This run uses the ASAP7 PDK with modified .lib files. The gates' delay, capacitance and power values were changed, so the results differ from those of the original ASAP7. The other PDK files (.lef, .gds, wire RC) are unchanged.

## config.mk

```make
export PLATFORM = asap7
export DESIGN_NAME = alu_pipe
export DESIGN_NICKNAME = d
export VERILOG_FILES = /design/src/rtl/alu_pipe.sv
export SDC_FILE = /design/constraint.sdc
export NUM_CORES = 1
export LEC_CHECK = 0
export BUFFER_PORTS_ARGS = -buffer_cell BUFx4_ASAP7_75t_R
export CORE_AREA = 1.5 1.5 19.6 19.8
export CORNER = WC
export DETAILED_ROUTE_END_ITERATION = 16
export DIE_AREA = 0 0 21.1 21.3
export PLACE_DENSITY = 0.81
export SLEW_MARGIN = 40
export SYNTH_ARGS = -nofsm -noshare
export SYNTH_HDL_FRONTEND = slang
export SYNTH_SLANG_ARGS = --single-unit
export TNS_END_PERCENT = 30
export WC_NLDM_LIB_FILES = /design/modified/asap7sc7p5t_AO_RVT_SS_nldm_211120.lib /design/modified/asap7sc7p5t_INVBUF_RVT_SS_nldm_220122.lib /design/modified/asap7sc7p5t_OA_RVT_SS_nldm_211120.lib /design/modified/asap7sc7p5t_SIMPLE_RVT_SS_nldm_211120.lib /design/modified/asap7sc7p5t_SEQ_RVT_SS_nldm_220123.lib
```

## constraint.sdc

```tcl
# times in ps, capacitances in fF
create_clock -name clk -period 4820 [get_ports clk]
set_input_delay 482 -clock clk [delete_from_list [all_inputs] [get_ports clk]]
set_output_delay 482 -clock clk [all_outputs]
set_load 2 [all_outputs]
```

## src/rtl/alu_pipe.sv

```systemverilog
// alu_pipe: registered valid/ready ALU with flags; ALU_PIPE_MUL_EN enables the iterative multiplier for opcode 11.
module alu_pipe #(
    parameter int WIDTH = 32
) (
    input  logic             clk,
    input  logic             rst_n,
    input  logic             in_valid,
    output logic             in_ready,
    input  logic [WIDTH-1:0] in_a,
    input  logic [WIDTH-1:0] in_b,
    input  logic             in_ci,
    input  logic [3:0]       in_op,
    output logic             out_valid,
    input  logic             out_ready,
    output logic [WIDTH-1:0] out_result,
    output logic             out_co,
    output logic             out_zero,
    output logic             out_ovf,
    output logic             out_err,
    output logic             busy
);
    localparam int SHW = $clog2(WIDTH);
`ifdef ALU_PIPE_MUL_EN
    localparam bit MUL_EN = 1'b1;
`else
    localparam bit MUL_EN = 1'b0;
`endif
    logic             accept, is_mul, mul_done, sub, cout, ovf_raw, co, ovf, err;
    logic [WIDTH-1:0] bx, sum, res, mul_res;
    logic [SHW-1:0]   sh;
    assign accept = in_valid && in_ready;
    assign sh     = in_b[SHW-1:0];
    // SUB reuses the adder as a + ~b + 1, so co is the inverse of borrow
    assign sub    = in_op == 4'd5;
    assign bx     = sub ? ~in_b : in_b;
    assign {cout, sum} = {1'b0, in_a} + {1'b0, bx} + {{WIDTH{1'b0}}, sub | in_ci};
    assign ovf_raw = (in_a[WIDTH-1] == bx[WIDTH-1]) && (sum[WIDTH-1] != in_a[WIDTH-1]);
    always_comb begin
        res = '0;
        co  = 1'b0;
        ovf = 1'b0;
        case (in_op)
            4'd0:       res = in_a & in_b;
            4'd1:       res = in_a | in_b;
            4'd2:       res = in_a ^ in_b;
            4'd3:       res = ~in_a;
            4'd4, 4'd5: begin
                res = sum;
                co  = cout;
                ovf = ovf_raw;
            end
            4'd6:       res = {{(WIDTH-1){1'b0}}, $signed(in_a) < $signed(in_b)};
            4'd7:       res = {{(WIDTH-1){1'b0}}, in_a < in_b};
            4'd8:       res = in_a << sh;
            4'd9:       res = in_a >> sh;
            4'd10:      res = $signed(in_a) >>> sh;
            default:    res = '0;
        endcase
        err = (in_op >= 4'd12) || (in_op == 4'd11 && !MUL_EN);
    end
`ifdef ALU_PIPE_MUL_EN
    typedef enum logic {IDLE, MUL} state_t;
    state_t           state, state_nx;
    logic [WIDTH-1:0] mcand, mplier, acc;
    logic [SHW-1:0]   cnt;
    assign is_mul   = in_op == 4'd11;
    assign mul_res  = acc + (mplier[0] ? mcand : '0);
    assign mul_done = state == MUL && cnt == '0;
    always_ff @(posedge clk or negedge rst_n)
        if (!rst_n) state <= IDLE;
        else        state <= state_nx;
    always_comb begin
        state_nx = state;
        case (state)
            IDLE:    state_nx = (accept && is_mul) ? MUL : IDLE;
            MUL:     state_nx = (cnt == '0) ? IDLE : MUL;
            default: state_nx = IDLE;
        endcase
    end
    always_comb begin
        busy     = state == MUL;
        in_ready = state == IDLE && (!out_valid || out_ready);
    end
    // Shift-and-add: one multiplier bit per cycle, WIDTH cycles total
    always_ff @(posedge clk or negedge rst_n)
        if (!rst_n) begin
            mcand  <= '0;
            mplier <= '0;
            acc    <= '0;
            cnt    <= '0;
        end else if (state == IDLE && accept && is_mul) begin
            mcand  <= in_a;
            mplier <= in_b;
            acc    <= '0;
            cnt    <= SHW'(WIDTH-1);
        end else if (state == MUL) begin
            acc    <= mul_res;
            mcand  <= mcand << 1;
            mplier <= mplier >> 1;
            cnt    <= cnt - 1'b1;
        end
`else
    assign is_mul   = 1'b0;
    assign mul_res  = '0;
    assign mul_done = 1'b0;
    assign busy     = 1'b0;
    assign in_ready = !out_valid || out_ready;
`endif
    always_ff @(posedge clk or negedge rst_n)
        if (!rst_n) begin
            out_valid  <= 1'b0;
            out_result <= '0;
            out_co     <= 1'b0;
            out_zero   <= 1'b0;
            out_ovf    <= 1'b0;
            out_err    <= 1'b0;
        end else if (mul_done) begin
            out_valid  <= 1'b1;
            out_result <= mul_res;
            out_co     <= 1'b0;
            out_zero   <= mul_res == '0;
            out_ovf    <= 1'b0;
            out_err    <= 1'b0;
        end else if (accept && !is_mul) begin
            out_valid  <= 1'b1;
            out_result <= res;
            out_co     <= co;
            out_zero   <= res == '0;
            out_ovf    <= ovf;
            out_err    <= err;
        end else if (out_ready) begin
            out_valid  <= 1'b0;
        end
endmodule

```

## asap7_excerpts/config.mk

```make
# Some lines of asap7/config.mk
# A value set with ?= is a default, which the design's own settings replace.
export DONT_USE_CELLS          = *x1p*_ASAP7* *xp*_ASAP7*
export DONT_USE_CELLS          += SDF* ICG*
export IO_PLACER_H             ?= M4
export IO_PLACER_V             ?= M5
export PLACE_DENSITY ?= 0.60
export MIN_ROUTING_LAYER       ?= M2
export MIN_CLK_ROUTING_LAYER   ?= M4
export MAX_ROUTING_LAYER       ?= M7
```

## asap7_excerpts/tech.lef

```lef
# Some lines of asap7/lef/asap7_tech_1x_201209.lef
LAYER M1
  TYPE ROUTING ;
  DIRECTION VERTICAL ;
  PITCH 0.036 ;
  WIDTH 0.018 ;
END M1
LAYER M2
  TYPE ROUTING ;
  DIRECTION HORIZONTAL ;
  WIDTH 0.018 ;
  PITCH 0.045 0.036 ;
END M2
LAYER M3
  TYPE ROUTING ;
  DIRECTION VERTICAL ;
  PITCH 0.036 ;
  WIDTH 0.018 ;
END M3
LAYER M4
  TYPE ROUTING ;
  DIRECTION HORIZONTAL ;
  PITCH 0.048 ;
  WIDTH 0.024 ;
END M4
LAYER M5
  TYPE ROUTING ;
  DIRECTION VERTICAL ;
  PITCH 0.048 ;
  WIDTH 0.024 ;
END M5
LAYER M6
  TYPE ROUTING ;
  DIRECTION HORIZONTAL ;
  PITCH 0.064 ;
  WIDTH 0.032 ;
END M6
LAYER M7
  TYPE ROUTING ;
  DIRECTION VERTICAL ;
  PITCH 0.064 ;
  WIDTH 0.032 ;
  TYPE ROUTING ;
  DIRECTION VERTICAL ;
END M7
# Some lines of asap7/lef/asap7sc7p5t_28_R_1x_220121a.lef
SITE asap7sc7p5t
  CLASS CORE ;
  SIZE 0.054 BY 0.270 ;
END asap7sc7p5t
```

## asap7_excerpts/setRC.tcl

```tcl
# Some lines of asap7/setRC.tcl
# Resistance in kohm and capacitance in fF, per um of wire. Final timing uses extracted values instead.
set_layer_rc -layer M2 -resistance 4.62311E-02 -capacitance 1.84542E-01
set_layer_rc -layer M3 -resistance 3.63251E-02 -capacitance 1.53955E-01
set_layer_rc -layer M4 -resistance 2.03083E-02 -capacitance 1.89434E-01
set_layer_rc -layer M5 -resistance 1.93005E-02 -capacitance 1.71593E-01
set_layer_rc -layer M6 -resistance 1.18619E-02 -capacitance 1.76146E-01
set_layer_rc -layer M7 -resistance 1.25311E-02 -capacitance 1.47030E-01
set_wire_rc -signal -resistance 3.23151E-02 -capacitance 1.73323E-01
set_wire_rc -clock -resistance 5.13971E-02 -capacitance 1.44549E-01
```

## asap7_excerpts/modified/cells.lib

```liberty
/* modified .lib: these are not the original PDK's values */
/* Excerpt of the modified library that the flow read. It holds, for a selection of cell families,
   the type with the most instances after synthesis of the first run. It also covers part of the
   worst setup path after layout of the first run. Delay tables are given for some arcs of that
   path, cut to the rows and columns near its slews and loads. Where several tables fit an arc's
   edges, the slowest sets its delay; tables that set no delay on this path are left out. The other
   tables are samples, cut to their first index points. All files have the units and conditions of
   the first. Everything else is left out. */
/* /design/modified/asap7sc7p5t_AO_RVT_SS_nldm_211120.lib (modified) */
library (asap7sc7p5t_AO_RVT_SS_nldm_211120) {
  delay_model : table_lookup;
  capacitive_load_unit (1,ff);
  leakage_power_unit : "1pW";
  time_unit : "1ps";
  voltage_unit : "1V";
  nom_voltage : 0.63;
  lu_table_template (delay_template_7x7_x1) {
    variable_1 : input_net_transition;
    variable_2 : total_output_net_capacitance;
  }
  power_lut_template (power_template_7x7_x1) {
    variable_1 : input_transition_time;
    variable_2 : total_output_net_capacitance;
  }
  cell (AO21x1_ASAP7_75t_R) {
    area : 0.08748;
    leakage_power () {
      value : 4690.98;
    }
    pin (Y) {
      direction : output;
      function : "(A1 * A2) + (B)";
      max_capacitance : 46.08;
      internal_power () {
        related_pin : "B";
        when : "(!A1 * !A2)";
        rise_power (power_template_7x7_x1) {
          index_1 ("5, 10, 20");
          index_2 ("0.72, 1.44");
          values ( \
            "0.0668796, 0.0690736", \
            "0.0649423, 0.0672212", \
            "0.0613804, 0.0633968" \
          );
        }
      }
    }
    pin (A1) {
      direction : input;
      capacitance : 0.504216;
      rise_capacitance : 0.504216;
      fall_capacitance : 0.496919;
    }
    pin (A2) {
      direction : input;
      capacitance : 0.517687;
      rise_capacitance : 0.517454;
      fall_capacitance : 0.517687;
    }
    pin (B) {
      direction : input;
      capacitance : 0.518558;
      rise_capacitance : 0.514834;
      fall_capacitance : 0.518558;
    }
  }
  cell (AO32x1_ASAP7_75t_R) {
    area : 0.11664;
    pin (Y) {
      direction : output;
      function : "(A1 * A2 * A3) + (B1 * B2)";
      max_capacitance : 46.08;
      timing () {
        related_pin : "A1";
        timing_sense : positive_unate;
        timing_type : combinational;
        when : "(A2 * A3 * B1 * !B2)";
        cell_rise (delay_template_7x7_x1) {
          index_1 ("20, 40, 80");
          index_2 ("0.72, 1.44, 2.88");
          values ( \
            "57.4941, 66.6922, 82.7305", \
            "66.926, 76.1289, 92.1909", \
            "81.3318, 90.8084, 107.19" \
          );
        }
      }
    }
    pin (A1) {
      direction : input;
      capacitance : 0.457638;
      rise_capacitance : 0.454824;
      fall_capacitance : 0.457638;
    }
    pin (A2) {
      direction : input;
      capacitance : 0.375197;
      rise_capacitance : 0.375197;
      fall_capacitance : 0.372569;
    }
    pin (A3) {
      direction : input;
      capacitance : 0.422531;
      rise_capacitance : 0.422531;
      fall_capacitance : 0.418787;
    }
    pin (B1) {
      direction : input;
      capacitance : 0.407084;
      rise_capacitance : 0.407084;
      fall_capacitance : 0.406854;
    }
    pin (B2) {
      direction : input;
      capacitance : 0.365632;
      rise_capacitance : 0.365632;
      fall_capacitance : 0.361526;
    }
  }
}
/* /design/modified/asap7sc7p5t_INVBUF_RVT_SS_nldm_220122.lib (modified) */
library (asap7sc7p5t_INVBUF_RVT_SS_nldm_211120) {
  lu_table_template (delay_template_7x7_x1) {
    variable_1 : input_net_transition;
    variable_2 : total_output_net_capacitance;
  }
  cell (BUFx2_ASAP7_75t_R) {
    area : 0.0729;
    leakage_power () {
      value : 5469.11;
    }
    pin (Y) {
      direction : output;
      function : "A";
      max_capacitance : 92.16;
    }
    pin (A) {
      direction : input;
      capacitance : 0.552085;
      rise_capacitance : 0.552085;
      fall_capacitance : 0.551949;
    }
  }
  cell (BUFx6f_ASAP7_75t_R) {
    area : 0.1458;
    pin (Y) {
      direction : output;
      function : "A";
      max_capacitance : 184.32;
      timing () {
        related_pin : "A";
        timing_sense : positive_unate;
        timing_type : combinational;
        cell_rise (delay_template_7x7_x1) {
          index_1 ("40, 80, 160");
          index_2 ("11.52, 23.04");
          values ( \
            "72.0959, 93.2951", \
            "88.0852, 109.367", \
            "110.824, 132.174" \
          );
        }
      }
    }
    pin (A) {
      direction : input;
      capacitance : 1.21997;
      rise_capacitance : 1.21997;
      fall_capacitance : 1.21864;
    }
  }
  cell (INVx1_ASAP7_75t_R) {
    area : 0.04374;
    leakage_power () {
      value : 1322.39;
    }
    pin (Y) {
      direction : output;
      function : "!A";
      max_capacitance : 46.08;
      timing () {
        related_pin : "A";
        timing_sense : negative_unate;
        timing_type : combinational;
        cell_rise (delay_template_7x7_x1) {
          index_1 ("5, 10");
          index_2 ("0.72, 1.44, 2.88");
          values ( \
            "16.1957, 23.836, 38.9223", \
            "19.08, 26.7729, 41.8765" \
          );
        }
      }
    }
    pin (A) {
      direction : input;
      capacitance : 0.636643;
      rise_capacitance : 0.636643;
      fall_capacitance : 0.635923;
    }
  }
}
/* /design/modified/asap7sc7p5t_OA_RVT_SS_nldm_211120.lib (modified) */
library (asap7sc7p5t_OA_RVT_SS_nldm_211120) {
  lu_table_template (delay_template_7x7_x1) {
    variable_1 : input_net_transition;
    variable_2 : total_output_net_capacitance;
  }
  power_lut_template (power_template_7x7_x1) {
    variable_1 : input_transition_time;
    variable_2 : total_output_net_capacitance;
  }
  cell (OA211x2_ASAP7_75t_R) {
    area : 0.11664;
    leakage_power () {
      value : 5162.86;
    }
    pin (Y) {
      direction : output;
      function : "(A1 * B * C) + (A2 * B * C)";
      max_capacitance : 92.16;
      timing () {
        related_pin : "A2";
        timing_sense : positive_unate;
        timing_type : combinational;
        cell_rise (delay_template_7x7_x1) {
          index_1 ("10, 20");
          index_2 ("1.44, 2.88, 5.76");
          values ( \
            "74.1861, 86.6248, 107.545", \
            "79.7587, 92.1901, 113.098" \
          );
        }
      }
      internal_power () {
        related_pin : "C";
        when : "(!A1 * A2 * B)";
        rise_power (power_template_7x7_x1) {
          index_1 ("5, 10");
          index_2 ("1.44, 2.88, 5.76");
          values ( \
            "0.183139, 0.187938, 0.194762", \
            "0.182278, 0.187091, 0.193979" \
          );
        }
      }
    }
    pin (A1) {
      direction : input;
      capacitance : 0.470619;
      rise_capacitance : 0.468056;
      fall_capacitance : 0.470619;
    }
    pin (A2) {
      direction : input;
      capacitance : 0.500659;
      rise_capacitance : 0.500659;
      fall_capacitance : 0.500191;
    }
    pin (B) {
      direction : input;
      capacitance : 0.37954;
      rise_capacitance : 0.37954;
      fall_capacitance : 0.374332;
    }
    pin (C) {
      direction : input;
      capacitance : 0.390162;
      rise_capacitance : 0.390162;
      fall_capacitance : 0.383;
    }
  }
}
/* /design/modified/asap7sc7p5t_SIMPLE_RVT_SS_nldm_211120.lib (modified) */
library (asap7sc7p5t_SIMPLE_RVT_SS_nldm_211120) {
  lu_table_template (delay_template_7x7_x1) {
    variable_1 : input_net_transition;
    variable_2 : total_output_net_capacitance;
  }
  power_lut_template (power_template_7x7_x1) {
    variable_1 : input_transition_time;
    variable_2 : total_output_net_capacitance;
  }
  cell (AND2x2_ASAP7_75t_R) {
    area : 0.08748;
    leakage_power () {
      value : 5600.98;
    }
    pin (Y) {
      direction : output;
      function : "(A * B)";
      max_capacitance : 92.16;
    }
    pin (A) {
      direction : input;
      capacitance : 0.59517;
      rise_capacitance : 0.59517;
      fall_capacitance : 0.581415;
    }
    pin (B) {
      direction : input;
      capacitance : 0.652216;
      rise_capacitance : 0.651551;
      fall_capacitance : 0.652216;
    }
  }
  cell (AND4x2_ASAP7_75t_R) {
    area : 0.11664;
    pin (Y) {
      direction : output;
      function : "(A * B * C * D)";
      max_capacitance : 92.16;
      timing () {
        related_pin : "A";
        timing_sense : positive_unate;
        timing_type : combinational;
        cell_rise (delay_template_7x7_x1) {
          index_1 ("20, 40, 80, 160");
          index_2 ("1.44, 2.88, 5.76");
          values ( \
            "97.3114, 111.324, 134.054", \
            "108.127, 122.067, 144.829", \
            "129.537, 143.53, 166.334", \
            "161.463, 175.962, 199.168" \
          );
        }
      }
    }
    pin (A) {
      direction : input;
      capacitance : 0.734051;
      rise_capacitance : 0.733507;
      fall_capacitance : 0.734051;
    }
    pin (B) {
      direction : input;
      capacitance : 0.678493;
      rise_capacitance : 0.678493;
      fall_capacitance : 0.66581;
    }
    pin (C) {
      direction : input;
      capacitance : 0.673666;
      rise_capacitance : 0.673666;
      fall_capacitance : 0.659777;
    }
    pin (D) {
      direction : input;
      capacitance : 0.697171;
      rise_capacitance : 0.697171;
      fall_capacitance : 0.681703;
    }
  }
  cell (MAJx2_ASAP7_75t_R) {
    area : 0.13122;
    leakage_power () {
      value : 5192.95;
    }
    pin (Y) {
      direction : output;
      function : "(A * B) + (A * C) + (B * C)";
      max_capacitance : 92.16;
      timing () {
        related_pin : "B";
        timing_sense : positive_unate;
        timing_type : combinational;
        when : "(A * !C)";
        cell_fall (delay_template_7x7_x1) {
          index_1 ("10, 20, 40");
          index_2 ("1.44, 2.88");
          values ( \
            "66.6075, 74.6567", \
            "70.3271, 78.402", \
            "79.1368, 87.3366" \
          );
        }
      }
    }
    pin (A) {
      direction : input;
      capacitance : 0.672615;
      rise_capacitance : 0.672269;
      fall_capacitance : 0.672615;
    }
    pin (B) {
      direction : input;
      capacitance : 1.26594;
      rise_capacitance : 1.25577;
      fall_capacitance : 1.26594;
    }
    pin (C) {
      direction : input;
      capacitance : 1.06797;
      rise_capacitance : 1.06797;
      fall_capacitance : 1.06591;
    }
  }
  cell (NAND2x1_ASAP7_75t_R) {
    area : 0.08748;
    leakage_power () {
      value : 1825.62;
    }
    pin (Y) {
      direction : output;
      function : "(!A) + (!B)";
      max_capacitance : 46.08;
      timing () {
        related_pin : "A";
        timing_sense : negative_unate;
        timing_type : combinational;
        cell_rise (delay_template_7x7_x1) {
          index_1 ("5, 10, 20");
          index_2 ("0.72, 1.44");
          values ( \
            "29.4376, 38.7719", \
            "32.6711, 42.0855", \
            "39.6283, 48.9856" \
          );
        }
      }
    }
    pin (A) {
      direction : input;
      capacitance : 1.16537;
      rise_capacitance : 1.16537;
      fall_capacitance : 1.12445;
    }
    pin (B) {
      direction : input;
      capacitance : 1.1648;
      rise_capacitance : 1.16468;
      fall_capacitance : 1.1648;
    }
  }
  cell (NOR2x1_ASAP7_75t_R) {
    area : 0.08748;
    leakage_power () {
      value : 2718.59;
    }
    pin (Y) {
      direction : output;
      function : "(!A * !B)";
      max_capacitance : 46.08;
      timing () {
        related_pin : "A";
        timing_sense : negative_unate;
        timing_type : combinational;
        cell_rise (delay_template_7x7_x1) {
          index_1 ("5, 10");
          index_2 ("0.72, 1.44");
          values ( \
            "21.7537, 29.0079", \
            "24.2998, 31.6078" \
          );
        }
      }
    }
    pin (A) {
      direction : input;
      capacitance : 1.23167;
      rise_capacitance : 1.19615;
      fall_capacitance : 1.23167;
    }
    pin (B) {
      direction : input;
      capacitance : 1.25191;
      rise_capacitance : 1.25191;
      fall_capacitance : 1.24965;
    }
  }
  cell (OR2x2_ASAP7_75t_R) {
    area : 0.08748;
    pin (Y) {
      direction : output;
      function : "(A) + (B)";
      max_capacitance : 92.16;
      timing () {
        related_pin : "B";
        timing_sense : positive_unate;
        timing_type : combinational;
        cell_fall (delay_template_7x7_x1) {
          index_1 ("80, 160");
          index_2 ("1.44, 2.88");
          values ( \
            "63.7204, 70.0138", \
            "78.8915, 85.5398" \
          );
        }
      }
    }
    pin (A) {
      direction : input;
      capacitance : 0.477764;
      rise_capacitance : 0.469289;
      fall_capacitance : 0.477764;
    }
    pin (B) {
      direction : input;
      capacitance : 0.491689;
      rise_capacitance : 0.491689;
      fall_capacitance : 0.490673;
    }
  }
  cell (OR3x1_ASAP7_75t_R) {
    area : 0.08748;
    leakage_power () {
      value : 2764;
    }
    pin (Y) {
      direction : output;
      function : "(A) + (B) + (C)";
      max_capacitance : 46.08;
    }
    pin (A) {
      direction : input;
      capacitance : 0.554671;
      rise_capacitance : 0.554671;
      fall_capacitance : 0.553923;
    }
    pin (B) {
      direction : input;
      capacitance : 0.516012;
      rise_capacitance : 0.509352;
      fall_capacitance : 0.516012;
    }
    pin (C) {
      direction : input;
      capacitance : 0.516538;
      rise_capacitance : 0.507515;
      fall_capacitance : 0.516538;
    }
  }
  cell (TIEHIx1_ASAP7_75t_R) {
    area : 0.04374;
    leakage_power () {
      value : 2.79873;
    }
    pin (H) {
      direction : output;
      function : "1";
    }
  }
  cell (XNOR2x2_ASAP7_75t_R) {
    area : 0.16038;
    leakage_power () {
      value : 9347.89;
    }
    pin (Y) {
      direction : output;
      function : "(A * B) + (!A * !B)";
      max_capacitance : 92.16;
      timing () {
        related_pin : "B";
        timing_sense : negative_unate;
        timing_type : combinational;
        when : "!A";
        cell_fall (delay_template_7x7_x1) {
          index_1 ("80, 160");
          index_2 ("1.44, 2.88, 5.76");
          values ( \
            "80.1479, 86.6146, 97.0937", \
            "93.7077, 100.178, 110.619" \
          );
        }
      }
      internal_power () {
        related_pin : "B";
        when : "!A";
        rise_power (power_template_7x7_x1) {
          index_1 ("5, 10, 20");
          index_2 ("1.44, 2.88, 5.76");
          values ( \
            "0.485814, 0.492745, 0.499455", \
            "0.481368, 0.488154, 0.494889", \
            "0.476983, 0.483808, 0.490577" \
          );
        }
      }
    }
    pin (A) {
      direction : input;
      capacitance : 1.03752;
      rise_capacitance : 1.03658;
      fall_capacitance : 1.03752;
    }
    pin (B) {
      direction : input;
      capacitance : 0.98761;
      rise_capacitance : 0.98761;
      fall_capacitance : 0.889695;
    }
  }
}
/* /design/modified/asap7sc7p5t_SEQ_RVT_SS_nldm_220123.lib (modified) */
library (asap7sc7p5t_SEQ_RVT_SS_nldm_220123) {
  lu_table_template (delay_template_7x7) {
    variable_1 : input_net_transition;
    variable_2 : total_output_net_capacitance;
  }
  cell (DFFASRHQNx1_ASAP7_75t_R) {
    area : 0.37908;
    leakage_power () {
      value : 11452.6;
    }
    pin (QN) {
      direction : output;
      function : "IQN";
      max_capacitance : 46.08;
      timing () {
        related_pin : "CLK";
        timing_sense : non_unate;
        timing_type : rising_edge;
        cell_rise (delay_template_7x7) {
          index_1 ("5, 10");
          index_2 ("0.72, 1.44");
          values ( \
            "102.559, 113.617", \
            "105.064, 116.142" \
          );
        }
      }
    }
    pin (CLK) {
      direction : input;
      capacitance : 0.507759;
      rise_capacitance : 0.507759;
      fall_capacitance : 0.507073;
    }
    pin (D) {
      direction : input;
      capacitance : 0.617539;
      rise_capacitance : 0.617539;
      fall_capacitance : 0.610381;
    }
    pin (RESETN) {
      direction : input;
      capacitance : 0.823709;
      rise_capacitance : 0.823709;
      fall_capacitance : 0.820247;
    }
    pin (SETN) {
      direction : input;
      capacitance : 1.2009;
      rise_capacitance : 1.2009;
      fall_capacitance : 1.2003;
    }
    ff (IQN,IQNN) {
      clear : "!SETN";
      clocked_on : "CLK";
      next_state : "!D";
      preset : "!RESETN";
    }
  }
}
```

# results with the modified .lib
# ---- After elaboration in Yosys (flattened, before gate mapping)
# Index checks and enable logic that the tools add are counted.
# Widths: inputs -> output; s select.
dict set report totals {
  out_inout_bits 39
  reg_bits 37
}
dict set report op_classes {
  mux 6
  shifts 3
  add_sub_neg 2
  n_eq_ne 13
  bitwise_logic 6
  reduce_logical 9
  order_cmp 3
}
# operator count
set op_table {}
lappend op_table {{$pmux 32 s10} 1}
lappend op_table {{$lt 32x32->1} 2}
lappend op_table {{$not 32->32} 2}
lappend op_table {{$add 32x32->33} 1}
lappend op_table {{$add 33x1->33} 1}
lappend op_table {{$and 32x32->32} 1}
lappend op_table {{$logic_not 32->1} 1}
lappend op_table {{$mux 32} 1}
lappend op_table {{$or 32x32->32} 1}
lappend op_table {{$shl 32x5->32} 1}
lappend op_table {{$shr 32x5->32} 1}
lappend op_table {{$sshr 32x5->32} 1}
lappend op_table {{$xor 32x32->32} 1}
lappend op_table {{$eq 4x3->1 const B} 4}
lappend op_table {{$eq 4x4->1 const B} 4}
lappend op_table {{$eq 4x2->1 const B} 2}
lappend op_table {{$eq 4x1->1 const B} 1}
lappend op_table {{$ge 4x4->1 const B} 1}
lappend op_table {{$logic_not 4->1} 1}
lappend op_table {{$mux 1} 4}
lappend op_table {{$logic_and 1x1->1} 2}
lappend op_table {{$logic_or 1x1->1} 2}
lappend op_table {{$reduce_bool 2->1} 1}
lappend op_table {{$reduce_or 2->1} 1}
lappend op_table {{4 further kinds} 4}

# ---- Logic depth before layout (Yosys ltp)
# Gate-level depths: netlist of the first run.
dict set report depth {
  depth_word 7
  depth_mapped 19
  depth_no_buf 15
}

# ---- Least setup slack after synthesis of the first run
# Ideal clock, no wire load.
dict set report synth_path {
  path_kind {input-to-reg}
  startpoint {in in_op[0]}
  endpoint {reg out_zero}
  setup_ps 48.3
  stages 19
  arrival_time_ps 2242.2
  path_slack_ps 2529.5
  cell_sequence {BUFx3 AND4x2 BUFx4f BUFx3 BUFx2 XNOR2x2 FAx1 FAx1 OR2x2 MAJx2 AO31x2 XNOR2x2 OA211x2 AND5x1 AND5x1 AND5x1 AND4x1 AO32x1 BUFx3}
}
dict set report synth_between {
  elab_chain_len 6
  elab_cells_between_ends 18
}
# item line_no
set synth_rtl {}
lappend synth_rtl {{start, declared} 12} ;# input logic [3:0] in_op,
lappend synth_rtl {{$eq 4x3->1} {34, 42}}
lappend synth_rtl {{$mux 32} 35} ;# assign bx = sub ? ~in_b : in_b;
lappend synth_rtl {{$add 32x32->33} 36} ;# assign {cout, sum} = {1'b0, in_a} + {1'b0, bx} + {{WIDTH{1'b0}}, sub | in_ci};
lappend synth_rtl {{$add 33x1->33} 36}
lappend synth_rtl {{$pmux 32 s10 *} 42} ;# case (in_op)
lappend synth_rtl {{$logic_not 32->1 *} 128} ;# out_zero <= res == '0;
lappend synth_rtl {{end signal, assigned} 114} ;# out_zero <= 1'b0;
lappend synth_rtl {{end signal, assigned} 121} ;# out_zero <= mul_res == '0;
lappend synth_rtl {{end signal, assigned} 128}
lappend synth_rtl {{end, declared} 17} ;# output logic out_zero,
# Every way passes the cells marked *; elsewhere a longest branch is shown, timed or not.
# A chain may end at the register's enable or synchronous reset.

# ---- Worst setup path after layout of the first run
# Ends and elaborated chain as after synthesis.

# ---- Cells and area after synthesis of the first run, for the excerpt's cell types
# cell count total_area_um2
set synth_cell_usage {}
lappend synth_cell_usage {AO21x1 180 15.746}
lappend synth_cell_usage {OA211x2 174 20.295}
lappend synth_cell_usage {BUFx2 155 11.300}
lappend synth_cell_usage {INVx1 140 6.124}
lappend synth_cell_usage {AND2x2 119 10.410}
lappend synth_cell_usage {OR3x1 108 9.448}
lappend synth_cell_usage {NAND2x1 107 9.360}
lappend synth_cell_usage {XNOR2x2 101 16.198}
lappend synth_cell_usage {NOR2x1 52 4.549}
lappend synth_cell_usage {OR2x2 52 4.549}
lappend synth_cell_usage {MAJx2 49 6.430}
lappend synth_cell_usage {DFFASRHQNx1 37 14.026}
lappend synth_cell_usage {AO32x1 25 2.916}
lappend synth_cell_usage {BUFx6f 2 0.292}
lappend synth_cell_usage {AND4x2 2 0.233}
lappend synth_cell_usage {TIEHIx1 1 0.044}
lappend synth_cell_usage {{other types (33)} 457 58.130}
lappend synth_cell_usage {{all cells} 1761 190.050}

# ---- Slew, load and delay along the final worst setup path of the first run
# Loads are pin plus wire capacitance. Wire resistance can move a delay away from a plain table lookup.
dict set report layout_launch {
  path_kind {input-to-reg}
  port_arrival_ps 482.0
}
# cell arc edge_in_out wire_delay_in_ps input_transition_ps fanout output_load_fF cell_delay_ps
set layout_path_arcs {}
lappend layout_path_arcs {BUFx4 {A to Y} {rise to rise} 0.1 0.2 10 8.03 69.4}
lappend layout_path_arcs {BUFx6f {A to Y} {rise to rise} 0.4 65.8 14 12.22 83.0}
lappend layout_path_arcs {BUFx6f {A to Y} {rise to rise} 1.6 62.3 16 13.29 83.2}
lappend layout_path_arcs {AND4x2 {A to Y} {rise to rise} 1.1 66.9 3 4.30 147.5}
lappend layout_path_arcs {XNOR2x2 {B to Y} {rise to fall} 0.6 94.7 1 2.34 86.6}
lappend layout_path_arcs {FAx1 {B to CON} {fall to rise} 0.1 29.0 1 0.80 57.8}
lappend layout_path_arcs {BUFx2 {A to Y} {rise to rise} 0.1 94.6 2 1.89 85.4}
lappend layout_path_arcs {BUFx2 {A to Y} {rise to rise} 0.2 37.9 2 2.05 63.8}
lappend layout_path_arcs {BUFx2 {A to Y} {rise to rise} 0.1 35.8 1 1.78 61.0}
lappend layout_path_arcs {FAx1 {CI to CON} {rise to fall} 0.1 32.6 3 2.51 66.7}
lappend layout_path_arcs {OR2x2 {B to Y} {fall to fall} 0.2 106.3 1 1.38 68.4}
lappend layout_path_arcs {MAJx2 {B to Y} {fall to fall} 0.1 23.6 3 2.57 78.2}
lappend layout_path_arcs {AO31x2 {A3 to Y} {fall to fall} 0.2 38.2 6 4.34 73.1}
lappend layout_path_arcs {XNOR2x2 {B to Y} {fall to rise} 0.2 47.0 1 0.80 59.7}
lappend layout_path_arcs {OA211x2 {A2 to Y} {rise to rise} 0.1 19.1 2 2.22 85.9}
lappend layout_path_arcs {AND5x1 {D to Y} {rise to rise} 0.2 56.1 1 1.18 133.1}
lappend layout_path_arcs {AND5x1 {C to Y} {rise to rise} 0.1 63.3 1 1.23 134.9}
lappend layout_path_arcs {AND5x1 {D to Y} {rise to rise} 0.1 62.9 1 0.84 130.9}
lappend layout_path_arcs {AND4x1 {B to Y} {rise to rise} 0.1 52.8 1 0.92 101.7}
lappend layout_path_arcs {AO32x1 {A1 to Y} {rise to rise} 0.1 51.1 1 0.77 71.5}
dict set report layout_path_end {
  arrival_time_ps 2229.3
  required_time_ps 4924.7
  path_slack_ps 2695.4
}

# results with the modified .lib
==> impl_metrics.tcl, run 1 <==
set metrics [dict create \
    diodes 0 \
    worstSetupStartpointType "input port" \
    pwr-share-seq_pct 11.4 \
    ys_async_sr_fraction_pct 100 \
    vias_per_cell 9.38 \
    synth_top_area_share_pct 10.7 \
    path_clk_slew_ps 58 \
    synth-seq-cells 37 \
    p_int_mw 0.0307 \
    core_sq_um 326 \
    numCtsBuffers 5 \
    hold_depth 1 \
    gp_congestion 0.709 \
    hpwl_um 4790 \
    drtPass1Iterations 4 \
    clockBufferDepth 2 \
    syn_area_per_cell_sq_um 0.108 \
    postCtsSetupBuffers 0 \
    synth.most_common_cell "AO21x1" \
    htree_levels 2 \
    ys_top_cells_by_area "OA211x2 11%, XNOR2x2 8.5%, AO21x1 8.3%, DFFASRHQNx1 7.4%, OA21x2 6.5%" \
    synth_common_cells "180 x AO21x1, 174 x OA211x2, 155 x BUFx2, 140 x INVx1, 121 x OA21x2" \
    drcViolationCount 0 \
    yosys.area_share.simple_pct 27.7 \
    relSlewSlack_pct 40.6 \
    cts_resized 0 \
    place_area_sq_um 202 \
    synthAdderAreaFrac_pct 3.60 \
    final_nets 1910 \
    power_leakage_nw 5990 \
    wire_per_inst_um 3.02 \
    grt_max_degree 85 \
    synthDistinctLibCells 49 \
    hold_viol_final 0 \
    synth_compound_area_share_pct 42.0 \
    netlist_instances 1761 \
    cts.sinks 37 \
    slew_viol_final 0 \
    ios 112 \
    drive_gt1_share_pct 49.2 \
    grt_pass1_vias 15300 \
    status "complete, no violations" \
    portBuffers 110 \
    vias 18500 \
    clkPwrFrac_pct 6.7 \
    peakVddDrop_mv 0.119 \
    finClkSkew_ps 11.5 \
    drv_cap 0 \
    drt-total-wl_um 5950 \
    clk_latency_ps 147 \
    start_util_pct 58.2 \
    cp_max_fo 16 \
    std_cell_rows 67 \
    path_class "input port to flop" \
    hold_buffers 0 \
    synth-seq-area-share_pct 7.38 \
    setup_tns_ps 0 \
    period_share_pct 44.1 \
    cts-root-buf "BUFx4" \
    period_needed_ps 2125 \
    rsz0062_at_grt "false" \
    ys.flop_type "DFFASRHQNx1" \
    grt_overflow_total 0 \
    swShare_pct 42.0 \
    grt_pass1_wl_um 8620 \
    fmax_mhz 471 \
    endpoint_kind "flop" \
    chipHeight_um 21.3 \
    r2r_cells 11 \
    synth-warning-count 1 \
    cp_data_required_time_ps 4925 \
    syn-cell-area_sq_um 190 \
    setup_viol 0 \
    final_core_util_pct 63.2 \
    die_w_um 21.1 \
    powerDensity_nw_per_um2 306 \
    gr-usage-all-layers_pct 14.9 \
    arrival_ps 2229 \
    p_comb_share_pct 81.9 \
    p_sw_mw 0.0265 \
    dieArea_sq_um 449 \
    synthXorXnorAreaFrac_pct 9.03 \
    hp-class "flop to flop" \
    ant_nets 0 \
    area_delta_synth_final_pct 8.49 \
    yosysTopAreaCell "OA211x2" \
    worst_pin_slew_ps 190 \
    hold_slack_ps 127 \
    stdcell_area_sq_um 206 \
    drt-initial-drc-count 706 \
    synth_comb_area_leader "compound AO/OA/AOI/OAI gates" \
    cts_tree "built" \
]
==> metrics by stage <==
step | setup slack (ps) | total power [mW] | std cells
floorplan | 2530 | 0.0483 | 1797
global placement | 2548 | 0.0559 | 1893
detailed placement | 2533 | 0.0574 | 1939
CTS | 2697 | 0.0616 | 1946
global route | 2694 | 0.0646 | 1969
finish | 2695 | 0.0632 | 1969
==> power by group through the flow <==
stage                     Sequential [mW]  Clock (mW)  Combinational, mW
after floorplan                   0.00731           0             0.0410
after global placement            0.00739           0             0.0485
after detailed placement          0.00740           0             0.0500
after CTS                         0.00723     0.00427             0.0501
after global routing              0.00730     0.00447             0.0528
final                             0.00723     0.00421             0.0517
==> cell type report <==
cell class	count	area (sq um)
Multi-Input combinational cell	1408	157
Timing Repair Buffer	204	23.0
Fill cell	1764	120
Sequential cell	37	14.0
Inverter	141	6.43
Tie cell	38	1.66
Clock buffer	5	0.510
Tap cell	134	3.91
Clock inverter	2	0.146
==> flip-flops by register name (all words and copies together) (netlist names) <==
name,count
out_result,32
out_co,1
out_err,1
out_ovf,1
out_valid,1
out_zero,1
==> per-layer routing <==
layer / up-vias / global-route usage [%] / wire length, um
M7: - / 0.363 / 21
M3: 1963 / 31.0 / 2890
M5: 22 / 4.02 / 272
M2: 9664 / 32.6 / 1770
M4: 286 / 4.06 / 978
M6: 8 / 0.285 / 15
M1: 6518 / - / -
==> critical path, cell delays in order <==
cell	delay [ps]
BUFx4	69
BUFx6f	83
BUFx6f	83
AND4x2	148
XNOR2x2	87
FAx1	58
BUFx2	85
BUFx2	64
BUFx2	61
FAx1	67
OR2x2	68
MAJx2	78
AO31x2	73
XNOR2x2	60
OA211x2	86
AND5x1	133
AND5x1	135
AND5x1	131
AND4x1	102
AO32x1	72
==> cells by family after synthesis <==
group                    count (synthesis)
AO/OA/AOI/OAI                          681
AND/OR/NAND/NOR                        569
buffers and inverters                  314
XOR/XNOR                               107
adder cells (fa/ha/maj)                 51
flip-flops                              37
other                                    2
==> final timing paths <==
check / slack, ps / endpoint / start
hold reg to reg: 127 / out_result[17] / out_result[17]
setup reg to reg: 3602 / out_zero / out_valid
setup / recovery: 2695 / out_zero / in_op[0]
min in group asynchronous: 316 / out_valid / rst_n
hold / removal: 127 / out_result[17] / out_result[17]
max in group asynchronous: 4292 / out_result[15] / rst_n
==> layout by cell type, fill, tap and decap left out, drive strengths merged, types with 18 or more instances in the layout <==
cell type | synthesis | layout
AND2 | 119 | 119
OAI21 | 20 | 20
OR3 | 108 | 108
AO32 | 25 | 25
OA21 | 121 | 121
AND3 | 48 | 48
AOI211 | 18 | 18
DFFASRHQN | 37 | 37
TIEHI | 1 | 37
XNOR2 | 101 | 101
OR2 | 52 | 52
AND4 | 26 | 26
INV | 141 | 143
MAJ | 49 | 49
AO21 | 180 | 180
AO211 | 23 | 23
AOI21 | 42 | 42
OA211 | 174 | 174
BUF | 173 | 209
NOR2 | 52 | 52
NAND2 | 108 | 108
(Power assumes the default switching activity.)
==> run 2: changes to the inputs <==
- ABC_AREA: default -> 1
- CORE_AREA: 1.5 1.5 19.6 19.8 -> 1.5 1.5 19.7 19.9
- DIE_AREA: 0 0 21.1 21.3 -> 0 0 21.2 21.4
- clock period: 4820 -> 1890 ps (I/O delays scaled with it)
# results with the modified .lib
==> impl_metrics.tcl, run 2 <==
set metrics [dict create \
    status "complete, no violations" \
    busiest_layer "M2" \
    syn_area_per_cell_sq_um 0.103 \
    gr-usage-all-layers_pct 13.8 \
    synth_common_cells "260 x AOI21x1, 211 x INVx1, 175 x NOR2x1, 158 x NAND2x1, 126 x OR3x1" \
    powerDensity_nw_per_um2 713 \
    largest_reg_flops 32 \
    yosys.area_share.simple_pct 33.7 \
    postCtsSetupBuffers 0 \
    core_sq_um 328 \
    clk_latency_ps 146 \
    worst_pin_slew_ps 200 \
    largest-register "out_result" \
    drive_gt1_share_pct 29.0 \
    crit_buf_inv 5 \
    grt_max_degree 40 \
    synth-seq-cells 37 \
    finalPower_mw 0.144 \
    period_needed_ps 1522 \
    relSlewSlack_pct 37.5 \
    critical-path-max-stage-delay_ps 112 \
    cp_data_required_time_ps 1993 \
    netlist_instances 1795 \
    wire_per_inst_um 2.65 \
    worstSetupStartpointType "input port" \
    drt-initial-drc-count 287 \
    period_share_pct 80.5 \
    numCtsBuffers 5 \
    place_area_sq_um 199 \
    dr_wl_m3_um 2680 \
    vias 16700 \
    ios 112 \
    grt_pass1_vias 14500 \
    rsz0062_at_grt "false" \
    synthXorXnorAreaFrac_pct 9.21 \
    chipHeight_um 21.4 \
    hpwl_um 4650 \
    cpMaxStageDelayCell "OR2x6" \
    cp_cell_sequence "BUFx4 > INVx2 > OR2x2 > OR2x6 > NAND2x1 > FAx1 > BUFx2 > FAx1 > INVx1 > OR2x2 > AOI21x1 > INVx1 > OR2x2 > NAND2x1 > AOI21x1 > OAI21x1 > AOI21x1 > XOR2x2 > OAI21x1 > OR3x1 > OAI21x1" \
    power_leakage_nw 5870 \
    endpoint_kind "flop" \
    grt_overflow_total 0 \
    arrival_ps 1626 \
    diodes 0 \
    hold_slack_ps 27.0 \
    ys_async_sr_fraction_pct 100 \
    hold_viol_final 0 \
    synth-seq-area-share_pct 7.59 \
    seq_area_sq_um 14.0 \
    hold_buffers 0 \
    synthDistinctLibCells 45 \
    setup_viol 0 \
    peakVddDrop_mv 0.372 \
    die_w_um 21.2 \
    synth_comb_area_leader "compound AO/OA/AOI/OAI gates" \
    swShare_pct 49.9 \
    syn-cell-area_sq_um 185 \
    critPathTopFamily "simple AND/OR/NAND/NOR gates" \
    path_class "input port to flop" \
    p_int_mw 0.0662 \
    area_delta_synth_final_pct 9.25 \
    pwr-share-seq_pct 11.5 \
    std_cell_rows 67 \
    start_util_pct 56.3 \
    use_m3_pct 29.6 \
    grt_util_m4_pct 4.39 \
    drv_cap 0 \
    final_cell_mix "260 x AOI21x1, 196 x INVx1, 175 x NOR2x1, 158 x NAND2x1, 126 x OR3x1" \
    drtPass1Iterations 4 \
    synth-warning-count 1 \
    wl_m4_um 853 \
    cts.sinks 37 \
    synthAdderAreaFrac_pct 1.00 \
    portBuffers 110 \
    gp_congestion 0.686 \
    fillCellCount 1758 \
    dieArea_sq_um 454 \
    yosysTopAreaCell "AOI21x1" \
    fmax_mhz 657 \
    finClkSkew_ps 8.45 \
    cts-root-buf "BUFx4" \
    m2_usage_pct 30.1 \
    setup_tns_ps 0 \
    layout_commonest_cell "AOI21x1" \
    r2r-start "out_valid" \
    synth_compound_area_share_pct 37.7 \
    path_clk_slew_ps 62 \
    slew_viol_final 0 \
    final_nets 1987 \
    p_comb_share_pct 80.3 \
    ys_top_cells_by_area "AOI21x1 16%, NOR2x1 8.3%, XOR2x2 8.2%, DFFASRHQNx1 7.6%, NAND2x1 7.5%" \
    hp-class "input port to asynchronous set/reset pin" \
    ant_nets 0 \
    m2_length_um 1700 \
    multi_input_area_sq_um 151 \
    drt-total-wl_um 5430 \
    drcViolationCount 0 \
    grt_pass1_wl_um 8040 \
    clockBufferDepth 2 \
    synth_top_area_share_pct 16.4 \
    crit_start "in_op[2]" \
    clkPwrFrac_pct 8.2 \
    cp_max_fo 39 \
    stdcell_area_sq_um 202 \
    cts_resized 0 \
    vias_per_cell 8.18 \
    cts_tree "built" \
    p_sw_mw 0.0718 \
    ys.flop_type "DFFASRHQNx1" \
    synth.most_common_cell "AOI21x1" \
    htree_levels 2 \
]
==> run 2: cell types whose count changed in the layout (fill, tap and decap cells not counted), moves of 63 or more <==
cell,delta
AOI21x1,+218
OA211x2,-169
NOR2x1,+123
OAI21x1,+96
XNOR2x2,-90
XOR2x2,+88
AND2x2,-77
OA21x2,-77
INVx1,+63
==> run 2: stage by stage <==
| step | cells | setup slack [ps] | utilization [%] |
|---|---|---|---|
| 6_report | 2047 | 368 | 61.5 |
| 3_5_place_dp | 2015 | 218 | 60.5 |
| 4_1_cts | 2023 | 380 | 60.8 |
| 3_3_place_gp | 1977 | 269 | 59.0 |
| 5_1_grt | 2047 | 324 | 61.5 |
| 2_1_floorplan | 1831 | 306 | - |
==> run 2: area by class of cell <==
class / instances / share of cell area (%)
tie cells: 38 / 0.823
well taps: 134 / 1.94
inverters: 216 / 4.95
flip-flops and latches: 37 / 6.95
clock buffers: 5 / 0.253
repair buffers: 195 / 10.2
clock inverters: 3 / 0.130
multi-input cells: 1419 / 74.7
==> run 2: logic make-up after synthesis <==
group | Yosys count
AND/OR/NAND/NOR | 690
flip-flops | 37
other | 2
adder cells (fa/ha/maj) | 13
AO/OA/AOI/OAI | 610
XOR/XNOR | 106
buffers and inverters | 337
==> run 2: metal layers <==
layer / part of all wire [%] / vias up
M1: - / 6168
M2: 31 / 8844
M3: 49 / 1533
M4: 16 / 181
M5: 3.4 / 6
M6: 0.037 / 4
M7: 0.037 / -
==> run 2: final timing paths <==
path / endpoint / slack (ps) / cells after the start
max: out_zero / 368 / 21
min: out_result[2] / 27 / 1
max reg2reg: out_zero / 817 / 15
min reg2reg: out_result[21] / 163 / 2
max in group asynchronous: out_result[15] / 1652 / 3
min in group clk: out_valid / 109 / 2
==> run 2: power by group through the flow <==
stage | clock network, mW | logic (mW) | registers, mW
after floorplan | 0 | 0.0917 | 0.0168
after global placement | 0 | 0.110 | 0.0169
after detailed placement | 0 | 0.113 | 0.0170
after CTS | 0.0119 | 0.113 | 0.0166
after global routing | 0.0125 | 0.119 | 0.0168
final | 0.0118 | 0.116 | 0.0166
==> run 3: changes to the inputs <==
- ABC_AREA: 1 -> 0
- CORE_AREA: 1.5 1.5 19.7 19.9 -> 1.5 1.5 19.6 19.8
- DIE_AREA: 0 0 21.2 21.4 -> 0 0 21.1 21.3
- clock period: 1890 -> 1530 ps (I/O delays scaled with it)
# results with the modified .lib
==> impl_metrics.tcl, run 3 (same netlist as run 1, synthesis figures left out) <==
set metrics [dict create \
    clk_latency_ps 148 \
    hp-class "input port to asynchronous set/reset pin" \
    layout_commonest_cell "BUFx2" \
    cts.sinks 37 \
    gp_congestion 0.698 \
    vias 19200 \
    drcViolationCount 0 \
    final_nets 2092 \
    powerDensity_nw_per_um2 907 \
    path_clk_slew_ps 64 \
    ios 112 \
    rsz0062_at_grt "false" \
    area_delta_synth_final_pct 14.9 \
    relSlewSlack_pct 42.1 \
    hpwl_um 4970 \
    power_leakage_nw 6510 \
    multi_input_area_sq_um 157 \
    grt_max_degree 113 \
    r2r_cells 10 \
    numCtsBuffers 5 \
    diodes 0 \
    htree_levels 2 \
    drt-total-wl_um 6090 \
    period_needed_ps 1519 \
    die_w_um 21.1 \
    r2r-end "out_zero" \
    arrival_ps 1625 \
    portBuffers 110 \
    clockBufferDepth 2 \
    hold_viol_final 0 \
    worstSetupStartpointType "input port" \
    cp_data_required_time_ps 1636 \
    r2r-start "out_valid" \
    fmax_mhz 658 \
    drive_gt1_share_pct 53.9 \
    r2r_setup_slack_ps 428 \
    grt_pass1_wl_um 8900 \
    path_class "input port to flop" \
    ant_nets 0 \
    setup_viol 0 \
    final_cell_mix "213 x BUFx2, 178 x AO21x1, 174 x OA211x2, 134 x INVx1, 121 x OA21x2" \
    period_share_pct 99.3 \
    drv_cap 0 \
    vias_per_cell 8.94 \
    peakVddDrop_mv 0.393 \
    wire_per_inst_um 2.83 \
    core_sq_um 326 \
    worst_pin_slew_ps 185 \
    cp_max_fo 3 \
    grt_pass1_vias 16100 \
    finalPower_mw 0.198 \
    seq_area_sq_um 14.0 \
    cts_tree "built" \
    status "complete, no violations" \
    finClkSkew_ps 9.77 \
    slew_viol_final 0 \
    chipHeight_um 21.3 \
    std_cell_rows 67 \
    cts-root-buf "BUFx4" \
    setup_tns_ps 0 \
    drt-initial-drc-count 644 \
    largest_reg_flops 32 \
    drtPass1Iterations 4 \
    largest-register "out_result" \
    grt_overflow_total 0 \
    endpoint_kind "flop" \
    start_util_pct 58.2 \
    gr-usage-all-layers_pct 15.3 \
    dieArea_sq_um 449 \
    fillCellCount 1739 \
]
## run 3: report_power, final
group / switching [mW] / total (mW) / internal (mW)
sequential: 0.00164 / 0.0222 / 0.0203
combinational: 0.0766 / 0.161 / 0.0782
clock: 0.00899 / 0.0147 / 0.00573
total: 0.0872 / 0.198 / 0.104
## run 3: worst max-delay path: stages
cell	delay, ps
BUFx4	63
INVx3	27
AND4x2	119
BUFx3	69
OR2x2	41
FAx1	69
BUFx3	91
FAx1	78
BUFx3	86
XOR2x2	51
XNOR2x2	51
OA211x2	78
AND4x1	96
AND5x1	129
AND5x1	133
AND5x1	129
AND4x1	97
AO32x1	65
## run 3: worst max-delay path by stage
| stage | startpoint | to | slack, ps | cells past startpoint |
|---|---|---|---|---|
| floorplan | in_op[0] | out_zero | -292 | 19 |
| global placement | in_op[3] | out_zero | -137 | 16 |
| detailed placement | in_op[3] | out_zero | -226 | 19 |
| CTS | in_op[3] | out_zero | 0.7 | 19 |
| global route | in_op[3] | out_zero | 0.2 | 18 |
| finish | in_op[3] | out_zero | 11 | 18 |
## run 3: stage by stage
step                      instances  utilization, %  hold slack, ps  worst slack [ps]  area (sq um)
after floorplan                1797               -             115              -292           192
after global placement         2109            65.3             127              -137           213
after detailed placement       2130            66.2             128              -226           216
after CTS                      2138            66.4            22.8             0.673           217
after global routing           2152            66.9            19.9             0.170           218
final                          2152            66.9            26.2              11.2           218
## run 3: repair_timing
item                       in CTS  in global routing
hold endpoints to repair        5                  0
setup buffers                   1                  2
gates cloned                    0                  1
setup endpoints to repair       1                  3
hold buffers                    1                  0
resized for setup               1                  2
pin swaps                       2                  5
## run 3: per-layer routing
metal	up-vias	global-route usage [%]	routed length [um]
M1	6883	-	-
M6	0	0	14
M3	2032	31.9	2950
M4	287	5.67	1080
M7	-	0	0
M2	10000	32.1	1750
M5	13	4.59	302
## run 3: layout make-up
cell class                 instances  area share, %
timing repair buffer             386           16.1
multi-input combinational       1408           71.7
inverter                         141           2.92
tap                              134           1.79
sequential                        37           6.42
clock buffer                       5          0.234
tie                               38          0.761
clock inverter                     3          0.120
